$ cat src/rtl/shift_out_pkg.sv
// Shared types and helpers for the shift_out serial transmitter.
package shift_out_pkg;

  typedef enum logic {
    IDLE  = 1'b0,
    SHIFT = 1'b1
  } state_t;

  localparam int DEFAULT_WIDTH = 8;

  function automatic int cnt_w(input int width);
    return $clog2(width);
  endfunction

endpackage

$ cat src/rtl/shift_out_ctr.sv
// Bit-position counter for shift_out: clear has priority over enable,
// tc flags the final bit position (WIDTH-1).
module shift_out_ctr
  import shift_out_pkg::*;
#(
  parameter int WIDTH = DEFAULT_WIDTH,
  localparam int CW   = cnt_w(WIDTH)
) (
  input  logic          clk,
  input  logic          rst,
  input  logic          clr,
  input  logic          en,
  output logic [CW-1:0] cnt,
  output logic          tc
);

  logic [CW-1:0] cnt_q;
  logic [CW-1:0] cnt_d;

  always_comb begin
    cnt_d = cnt_q;
    if (clr) begin
      cnt_d = '0;
    end else if (en) begin
      cnt_d = cnt_q + CW'(1);
    end
  end

  always_ff @(posedge clk) begin
    if (rst) begin
      cnt_q <= '0;
    end else begin
      cnt_q <= cnt_d;
    end
  end

  assign cnt = cnt_q;
  assign tc  = (cnt_q == CW'(WIDTH - 1));

endmodule

$ cat src/rtl/shift_out.sv
// Parallel-in, serial-out transmitter: accepts a word on a valid/ready
// handshake and sends it LSB first, one bit per clock, back-to-back capable.
module shift_out
  import shift_out_pkg::*;
#(
  parameter int WIDTH = DEFAULT_WIDTH
) (
  input  logic             clk,
  input  logic             rst,
  input  logic             load_valid,
  input  logic [WIDTH-1:0] data_in,
  output logic             load_ready,
  output logic             out,
  output logic             out_valid,
  output logic             last,
  output logic             busy
);

  localparam int CW = cnt_w(WIDTH);

  state_t           state_q;
  state_t           state_d;
  logic [WIDTH-1:0] shreg_q;
  logic [WIDTH-1:0] shreg_d;
  logic [CW-1:0]    cnt;
  logic             tc;
  logic             accept;
  logic             shifting;
  logic             ctr_clr;
  logic             ctr_en;

  assign shifting   = (state_q == SHIFT);
  assign load_ready = (state_q == IDLE) || (shifting && tc);
  assign accept     = load_valid && load_ready && !rst;

  // Counter returns to 0 both on a fresh load and when the frame ends.
  assign ctr_clr = accept || (shifting && tc);
  assign ctr_en  = shifting && !tc;

  shift_out_ctr #(
    .WIDTH(WIDTH)
  ) u_ctr (
    .clk (clk),
    .rst (rst),
    .clr (ctr_clr),
    .en  (ctr_en),
    .cnt (cnt),
    .tc  (tc)
  );

  always_comb begin
    state_d = state_q;
    shreg_d = shreg_q;
    case (state_q)
      IDLE: begin
        if (accept) begin
          shreg_d = data_in;
          state_d = SHIFT;
        end
      end
      SHIFT: begin
        if (!tc) begin
          shreg_d = shreg_q >> 1;
        end else if (accept) begin
          shreg_d = data_in;
        end else begin
          shreg_d = '0;
          state_d = IDLE;
        end
      end
      default: begin
        state_d = IDLE;
        shreg_d = '0;
      end
    endcase
  end

  always_ff @(posedge clk) begin
    if (rst) begin
      state_q <= IDLE;
      shreg_q <= '0;
    end else begin
      state_q <= state_d;
      shreg_q <= shreg_d;
    end
  end

  assign out       = shifting && shreg_q[0];
  assign out_valid = shifting;
  assign busy      = shifting;
  assign last      = shifting && tc;

  logic unused_cnt;
  assign unused_cnt = ^cnt;

endmodule

$ cat config.mk
export PLATFORM = asap7
export DESIGN_NAME = shift_out
export DESIGN_NICKNAME = d
export VERILOG_FILES = /design/src/rtl/shift_out_pkg.sv /design/src/rtl/shift_out_ctr.sv /design/src/rtl/shift_out.sv
export SDC_FILE = /design/constraint.sdc
export NUM_CORES = 1
export LEC_CHECK = 0
export CAP_MARGIN = 40
export CORE_MARGIN = 1
export CORE_UTILIZATION = 55
export CORNER = TC
export CTS_CLUSTER_DIAMETER = 15
export CTS_CLUSTER_SIZE = 12
export DETAILED_ROUTE_END_ITERATION = 10
export DONT_BUFFER_PORTS = 1
export GPL_TIMING_DRIVEN = 0
export HOLD_SLACK_MARGIN = 12.0
export PLACE_DENSITY = 0.73
export SLEW_MARGIN = 20
export SYNTH_ARGS = -nofsm -noshare
export SYNTH_HDL_FRONTEND = slang
export SYNTH_HIERARCHICAL = 1
export SYNTH_MINIMUM_KEEP_SIZE = 0
export SYNTH_SLANG_ARGS = --single-unit
$ cat constraint.sdc
# times in ps, capacitances in fF
create_clock -name clk -period 730 [get_ports clk]
set_input_delay 73 -clock clk [delete_from_list [all_inputs] [get_ports clk]]
set_output_delay 73 -clock clk [all_outputs]
set_load 2 [all_outputs]
# After elaboration in Yosys (flattened, before gate mapping)
# Index checks and enable logic that the tools add are counted.
# word_totals
ramBits	0
latch_bits	0
mem_count	0
output_inout_bits	5
mem_bits_ro	0
ff_bits	12
in_bits	11
wordCells	24
# op_classes
eq_ne	2
n_bitwise	1
n_reduce_logical	10
mul	0
div	0
n_shift	0
n_addsub	1
order_cmp	0
mux	7
# op_table
operator	count
$mux W8	3
$pmux W8 S2	1
$logic_and A1 B1 Y1	5
$add A3 B1 Y3 const B	1
$eq A3 B3 Y1 const B	1
$logic_not A1 Y1	2
$logic_or A1 B1 Y1	2
$mux W1	2
$ne A2 B2 Y1 const B	1
$pmux W1 S2	1
$reduce_or A2 Y1	1
$not A1 Y1	1

# Logic depth before layout (Yosys ltp)
# Gate-level depths: netlist of run 1.
# depth
word_depth	8
ltp_mapped	9
depth_no_buf	7

# Cells and area by module
# The synthesis of run 1 kept the hierarchy.
# modules_own_cells
module	instances	cells_per_inst	area_per_inst_um2	seq_area_each_um2
shift_out	1	67	10.206	2.624
shift_out_ctr	1	19	2.289	0.875

# Worst setup path before layout of run 1
# No wires, ideal clock.
# synth_path
path_kind	register to output
from	register u_ctr.cnt_q[0] (netlist: u_ctr/cnt[0])
to	output load_ready
path_slack_ps	467.9
arrival_time_ps	189.1
t_required_ps	657.0
path_stages_with_launch	7
path_buffers	2
path_cell_list	DFFHQNx1 > OR3x1 > INVx1 > BUFx12f > BUFx12f > NOR2x2 > INVx1
# synth_via
elab_chain_cells	3
# synth_lines
item	line_no	text
start, declared	shift_out_ctr.sv:17	logic [CW-1:0] cnt_q;
start signal, assigned	shift_out_ctr.sv:33	cnt_q <= cnt_d;
$eq A3 B3 Y1	shift_out_ctr.sv:38	assign tc = (cnt_q == CW'(WIDTH - 1));
net tc	shift_out.sv:26	logic tc;
$logic_and A1 B1 Y1	shift_out.sv:33	assign load_ready = (state_q == IDLE) || (shifting && tc);
$logic_or A1 B1 Y1	shift_out.sv:33	
end, declared	shift_out.sv:12	output logic load_ready,
# The timed path passes the listed nets, and every way through them passes these cells.

# Worst setup path in the final report of run 1
# Ends and elaborated chain as after synthesis.

==> run_results.csv, run 1 <==
group,metric,value,unit
timing,timing.slew.headroom,81.4,%
die,num_io_pins,16,
cts,postCtsSetupRepairBufs,0,
setup_path,crit_family,"buffers and inverters",
cts,holdBufCountCts,0,
synth,syn_nets,95,
final_layout,area_growth,10.7,%
cts,cts_resized,0,
final_layout,final_nets,100,
cts,clock_path_buffers,2,
synth,yosysWarnings,33,
setup_path,max_stage_delay,70,ps
place,numPortBuffers,0,
drt,drcViolationCount,0,
setup_path,path_class,"reg2out",
run_status,status,"finished, final reports clean",
synth,syn_avg_cell_area,0.148,sq um
final_layout,multi_input_area,6.85,sq um
die,die_x,6.75,microns
drt,drt-wirelength-per-cell,1.75,microns
die,row_count,17,
cts,numCtsBuffers,3,
die,die_area,45.5,sq um
cts,clock_sinks,12,
timing,setup_ws,410,ps
final_layout,n_antenna_cell,0,
grt,grt_overflow,0,
setup_path,cp.required,657,ps
final_layout,nFillCells,114,
power_and_ir_drop,powerDensity,3280,nW/um^2
timing,post-route-min-period,320,ps
setup_path,worstPathCellList,"OR3x1 -> INVx1 -> BUFx12f -> BUFx12f -> NOR2x2 -> INVx1",
worst_hold_path,hold_path_class,"in2reg",
drt,via_count,828,
synth,synthCells,84,
setup_path,arrival,247,ps
power_and_ir_drop,p_leak,11.2,nW
die,die_h,6.75,microns
timing,rsz0062_at_grt,"false",
timing,tightest_slew,59.6,ps
cts,htreeDepth,1,
cts,clk_pin_slew,23,ps
cts,cts-root-buf,"BUFx2",
grt,track_usage,6.30,%
drt,drtPass1Iterations,1,
setup_path,worst-path-buf-inv,4,
timing,setup_tns,0,ps
place,gp_congestion,0.496,
drt,dr.first_iter.drc_count,0,
die,core,21.6,sq um
setup_path,end_kind,"output port",
timing,fin_skew,3.26,ps
die,initial_core_util,57.5,%
cts,clk_latency,42,ps
drt,viasPerCell,6.79,
setup_path,cp_max_fo,10,
power_and_ir_drop,power,0.0451,mW
drt,antenna_left,0,
synth,syn_area,12.4,sq um
grt,grt_max_degree,11,
timing,finalMaxSlewViolations,0,
place,dpl_worst_slack,460,ps
place,hpwl,151,microns
grt,grt_pass1_wl,342,microns
setup_path,cp-start-kind,"flop",
timing,setup_viol,0,
grt,grt_pass1_vias,774,
timing,timing.fmax,3.12,GHz
run,drv_cap,0,
drt,drt-total-wl,213,microns
final_layout,seq_area,3.50,sq um
final_layout,final_core_util,63.7,%
timing,finalHoldViolCount,0,
final_layout,layout-drive-gt1-share,45.5,%
setup_path,cp_slowest_cell,"DFFHQNx1",
cts,cts_tree,"built",
power_and_ir_drop,max-vdd-ir-drop,0.00130,V
timing,period_share,43.9,%
report_power, final:
group	leakage, nW	internal, mW	switching, mW
Clock	0.341	0.00670	0.00673
Sequential	2.70	0.0210	0.00120
Combinational	8.12	0.00448	0.00496
sequential cells by signal, indices dropped and copies added (netlist names):
register,count
shreg_q,8
busy,1
u_ctr/cnt,3
layout by cell type, fill, tap and decap left out, types with 3 or more instances in the layout:
cell type and instances:
AO31x2 7, AOI221x1 7, BUFx12f 3, BUFx2 4, DFFHQNx1 12, INVx1 10
INVx2 4, NAND2x1 7, NOR2x1 4, OA21x2 4, OA33x2 7
through the flow:
step                      hold slack [ps]  area (sq um)  std cells
final                                44.2          13.7        122
after global routing                 40.5          13.7        122
after CTS                            43.2          13.7        122
after detailed placement             59.6          13.4        118
after global placement               60.2          13.4        118
after floorplan                      57.8          12.4         84
path summary, 6_finish.rpt:
check / slack, ps / end / from / cells after the start
max: 410 / load_ready / u_ctr/cnt[0] / 6
min: 44 / u_ctr/cnt[2] / rst / 2
max reg2reg: 469 / u_ctr/cnt[0] / u_ctr/cnt[0] / 9
min reg2reg: 61 / shreg_q[1] / shreg_q[1] / 1
routing by layer:
metal | share of wire, % | wire length [microns] | GRT usage, % | vias to the layer above
M1 | - | - | - | 313
M2 | 38 | 81 | 12.8 | 459
M3 | 46 | 99 | 11.9 | 41
M4 | 8.9 | 19 | 3.75 | 15
M5 | 6.1 | 13 | 2.66 | 0
M6 | 0 | 0 | 0 | 0
M7 | 0 | 0 | 0 | -
area by class of cell:
cell class	count	area share (%)
multi-input cells	49	49.9
flip-flops and latches	12	25.5
inverters	15	5.52
well taps	34	7.22
clock buffers	4	2.44
plain buffers	8	9.45
(Power assumes the default switching activity.)
==> run 2, diff against run 1 <==
==> constraint.sdc (replaced) <==
# times in ps, capacitances in fF
create_clock -name clk -period 310 [get_ports clk]
set_input_delay 31 -clock clk [delete_from_list [all_inputs] [get_ports clk]]
set_output_delay 31 -clock clk [all_outputs]
set_load 2 [all_outputs]
==> run_results.csv, run 2 (same netlist as run 1, synthesis figures left out) <==
group,metric,value,unit
run,drv_cap,0,
timing,rsz0062_at_grt,"false",
power_and_ir_drop,p_sw,0.0310,mW
die,initial_core_util,57.5,%
timing,setup_tns,0,ps
power_and_ir_drop,max-vdd-ir-drop,0.00307,V
place,numPortBuffers,0,
power_and_ir_drop,powerDensity,7530,nW/um^2
die,die_h,6.75,microns
grt,grt_max_degree,11,
power_and_ir_drop,p_int,0.0773,mW
worst_hold_path,hold_path_class,"in2reg",
final_layout,area_growth,16.0,%
cts,htreeDepth,1,
cts,cts-root-buf,"BUFx2",
final_layout,layout_common_cells,"BUFx2, DFFHQNx1, INVx1",
cts,cts_tree,"built",
power_and_ir_drop,p_sw_share,28.6,%
drt,viasPerCell,6.52,
grt,use_m2,13.2,%
timing,fin_skew,3.25,ps
timing,post-route-min-period,278,ps
grt,track_usage,6.43,%
setup_path,max_stage_delay,70,ps
grt,grt_overflow,0,
final_layout,n_antenna_cell,0,
timing,timing.fmax,3.59,GHz
die,num_io_pins,16,
setup_path,cp_max_fo,10,
final_layout,final_common_cell,"BUFx2",
timing,setup_ws,31.7,ps
setup_path,arrival,247,ps
cts,numCtsBuffers,3,
drt,drtPass1Iterations,1,
drt,drcViolationCount,0,
timing,finalMaxSlewViolations,0,
final_layout,top_register,"shreg_q",
setup_path,cp_slowest_cell,"DFFHQNx1",
grt,grt_pass1_vias,806,
setup_path,cp-start-kind,"flop",
power_and_ir_drop,clockPowerShare,29.2,%
drt,dr.first_iter.drc_count,0,
setup_path,path_class,"reg2out",
cts,cts_resized,0,
die,core,21.6,sq um
drt,via_count,854,
drt,drt-total-wl,216,microns
setup_path,end_kind,"output port",
die,die_area,45.5,sq um
final_layout,final_nets,109,
timing,setup_viol,0,
cts,clk_latency,42,ps
timing,tightest_slew,59.4,ps
timing,finalHoldViolCount,0,
die,die_x,6.75,microns
timing,period_share,89.8,%
timing,timing.slew.headroom,81.4,%
cts,clk_pin_slew,24,ps
final_layout,layout-drive-gt1-share,50.5,%
power_and_ir_drop,seqPwrFrac,48.3,%
place,dpl_worst_slack,54.5,ps
cts,clock_sinks,12,
place,gp_congestion,0.496,
setup_path,worst-path-buf-inv,4,
run_status,status,"finished, final reports clean",
grt,grt.busiest_layer,"M2",
drt,drt-wirelength-per-cell,1.65,microns
grt,grt_pass1_wl,352,microns
grt,grt_use_m4,3.66,%
setup_path,crit_family,"buffers and inverters",
place,hpwl,151,microns
setup_path,worstPathCellList,"OR3x1 -> INVx1 -> BUFx12f -> BUFx12f -> NOR2x2 -> INVx1",
drt,antenna_left,0,
cts,clock_path_buffers,2,
final_layout,largest_reg_flops,8,
power_and_ir_drop,combPwrFrac,22.6,%
grt,grt_util_m3,12.3,%
setup_path,cp.required,279,ps
die,row_count,17,
final_layout,final_core_util,66.7,%
power_and_ir_drop,p_leak,11.8,nW
timing,whs,13.0,ps
-- run 2: changes by cell type in the layout (fill, tap and decap cells not counted) --
cell,delta
BUFx2,+9
-- run 2: power by group through the flow --
stage	Clock (mW)	Combinational [mW]	Sequential [mW]
5_1_grt	0.0342	0.0254	0.0525
4_1_cts	0.0320	0.0243	0.0523
2_1_floorplan	0	0.0205	0.0537
3_5_place_dp	0	0.0222	0.0541
6_report	0.0316	0.0244	0.0523
3_3_place_gp	0	0.0221	0.0541
-- run 2: layout make-up --
type	count	area (sq um)
tap	34	0.991
fill	108	7.17
timing repair buffer	9	0.656
inverter	15	0.758
multi-input combinational	49	6.85
clock buffer	4	0.335
buffer	8	1.30
sequential	12	3.50
-- run 2: worst reg2reg max path, stage delays in order, from the launching register on --
cell      delay (ps)
DFFHQNx1          72
OR3x1             25
INVx1             13
BUFx12f           23
BUFx12f           20
NOR2x2            22
NOR2x1            16
OR2x2             29
OR2x2             26
INVx2              7
-- run 2: what timing repair did --
action / in CTS / in global routing
hold buffers: 8 / 1
setup buffers: 0 / 0
endpoints found under the hold margin: 9 / 1
-- run 2: worst paths after layout --
path                            slack, ps  cells past startpoint         start            to
worst max-delay path                   32                      6  u_ctr/cnt[0]    load_ready
worst min register to register         61                      1    shreg_q[1]    shreg_q[1]
worst min-delay path                   13                      3    data_in[0]    shreg_q[0]
worst max register to register         49                      9  u_ctr/cnt[0]  u_ctr/cnt[0]
-- run 2: per-stage QoR --
step	area, sq um	total power [mW]	cells
2_1_floorplan	12.4	0.0742	84
3_3_place_gp	13.4	0.0762	118
3_5_place_dp	13.4	0.0762	118
4_1_cts	14.3	0.109	130
5_1_grt	14.4	0.112	131
6_report	14.4	0.108	131
-- run 2: routing by layer --
metal | vias up | routed length, microns
M7 | - | 0
M2 | 469 | 83
M4 | 15 | 18
M5 | 0 | 10
M6 | 0 | 0
M3 | 39 | 103
M1 | 331 | -
==> run 3, diff against run 2 <==
--- a/config.mk
+++ b/config.mk
@@ -15,7 +15,8 @@
 export DONT_BUFFER_PORTS = 1
 export GPL_TIMING_DRIVEN = 0
 export HOLD_SLACK_MARGIN = 12.0
-export PLACE_DENSITY = 0.73
+export PLACE_DENSITY = 0.76
+export RECOVER_POWER = 25
 export SLEW_MARGIN = 20
 export SYNTH_ARGS = -nofsm -noshare
 export SYNTH_HDL_FRONTEND = slang
==> constraint.sdc (replaced) <==
# times in ps, capacitances in fF
create_clock -name clk -period 228 [get_ports clk]
set_input_delay 22.8 -clock clk [delete_from_list [all_inputs] [get_ports clk]]
set_output_delay 22.8 -clock clk [all_outputs]
set_load 2 [all_outputs]
==> run_results.csv, run 3 (same netlist as run 1, synthesis figures left out) <==
group,metric,value,unit
final_layout,layout_common_cells,"BUFx2, DFFHQNx1, BUFx3, INVx1",
cts,clk_pin_slew,25,ps
timing,whs,15.6,ps
cts,htreeDepth,1,
setup_path,end_kind,"output port",
power_and_ir_drop,p_leak,12.5,nW
cts,clock_path_buffers,2,
timing,fin_skew,2.79,ps
final_layout,n_antenna_cell,0,
power_and_ir_drop,p_sw_share,29.5,%
place,numPortBuffers,0,
power_and_ir_drop,combPwrFrac,24.4,%
place,dpl_cell_area,13.4,sq um
drt,via_count,889,
setup_path,cp-start-kind,"flop",
drt,drt-total-wl,250,microns
power_and_ir_drop,p_sw,0.0447,mW
power_and_ir_drop,p_int,0.107,mW
timing,finalMaxSlewViolations,0,
place,gp_congestion,0.465,
drt,wl_m3,124,microns
worst_hold_path,hold_path_class,"in2reg",
die,die_area,45.5,sq um
drt,drcViolationCount,0,
cts,numCtsBuffers,3,
timing,setup_ws,4.28,ps
grt,grt_max_degree,11,
final_layout,nFillCells,119,
power_and_ir_drop,max-vdd-ir-drop,0.00378,V
die,row_count,17,
setup_path,arrival,201,ps
power_and_ir_drop,power,0.151,mW
die,num_io_pins,16,
grt,grt_pass1_wl,397,microns
drt,top_layer,"M5",
setup_path,path_class,"reg2out",
final_layout,final_area,14.9,sq um
timing,rsz0062_at_grt,"true",
die,initial_core_util,57.5,%
drt,drtPass1Iterations,2,
power_and_ir_drop,powerDensity,10100,nW/um^2
final_layout,layout-drive-gt1-share,56.2,%
grt,grt_overflow,0,
timing,setup_viol,0,
drt,viasPerCell,6.40,
final_layout,multi_input_area,6.85,sq um
drt,antenna_left,0,
final_layout,seq_area,3.50,sq um
final_layout,final_common_cell,"BUFx2",
run_status,status,"finished, final reports clean",
run,drv_cap,0,
setup_path,cp_max_fo,6,
final_layout,largest_reg_flops,8,
timing,timing.fmax,4.47,GHz
drt,dr.first_iter.drc_count,44,
timing,finalHoldViolCount,0,
power_and_ir_drop,clockPowerShare,28.9,%
grt,track_usage,7.35,%
place,dpl_worst_slack,-23.3,ps
final_layout,final_nets,117,
setup_path,reg2reg_depth,6,
drt,wl_m2,95,microns
die,core,21.6,sq um
grt,grt_pass1_vias,940,
die,die_x,6.75,microns
final_layout,stdcell_count,139,
setup_path,cp.required,205,ps
timing,post-route-min-period,224,ps
place,hpwl,162,microns
cts,clock_sinks,12,
final_layout,top_register,"shreg_q",
timing,tightest_slew,61.1,ps
worst_hold_path,holdPathStages,3,
die,die_h,6.75,microns
final_layout,area_growth,20.2,%
place,place_inst,118,
drt,m4_length,17,microns
cts,cts_tree,"built",
cts,clk_latency,42,ps
timing,period_share,98.1,%
drt,drt-wirelength-per-cell,1.80,microns
power_and_ir_drop,seqPwrFrac,46.7,%
cts,cts-root-buf,"BUFx2",
timing,timing.slew.headroom,80.9,%
## run 3: metrics by stage
step / setup TNS (ps) / utilization (%)
3_5_place_dp: -55.1 / 62.2
4_1_cts: -14.0 / 70.4
6_report: 0 / 69.2
3_3_place_gp: -45.0 / 62.2
2_1_floorplan: -12.6 / -
5_1_grt: -3.79 / 69.2
## run 3: final timing paths
check             slack, ps      endpoint         start
hold / removal           16    shreg_q[3]           rst
setup / recovery          4    load_ready  u_ctr/cnt[0]
hold reg to reg          61    shreg_q[6]    shreg_q[6]
setup reg to reg         10  u_ctr/cnt[0]          busy
## run 3: power groups by stage
stage	Clock [mW]	Combinational, mW	Sequential (mW)
floorplan	0	0.0279	0.0731
global placement	0	0.0301	0.0735
detailed placement	0	0.0305	0.0737
CTS	0.0438	0.0366	0.0706
global route	0.0460	0.0381	0.0708
finish	0.0438	0.0369	0.0707
## run 3: repair_timing
item / 4_1_cts / 5_1_grt
hold buffers: 11 / 0
endpoints found under the hold margin: 11 / 0
pin swaps: 3 / 2
gates resized for setup: 1 / 0
endpoints found under the setup margin: 5 / 11
setup buffers: 7 / 0
## run 3: layout make-up
class / count / share of cell area [%]
Sequential cell: 12 / 23.5
Buffer: 7 / 6.94
Inverter: 15 / 5.28
Clock buffer: 4 / 2.25
Multi-Input combinational cell: 49 / 45.9
Timing Repair Buffer: 18 / 9.48
Tap cell: 34 / 6.65
## run 3: metal layers
| metal | global-route usage, % | up-vias |
|---|---|---|
| M7 | 0 | - |
| M4 | 2.12 | 14 |
| M2 | 14.8 | 487 |
| M6 | 0 | 0 |
| M3 | 15.5 | 41 |
| M1 | - | 347 |
| M5 | 3.35 | 0 |
## run 3: critical path, stage by stage, from the launching register on
cell and delay, ps:
DFFHQNx1 59, OR3x1 34, INVx2 14, BUFx12f 19, NOR2x2 16, INVx2 14
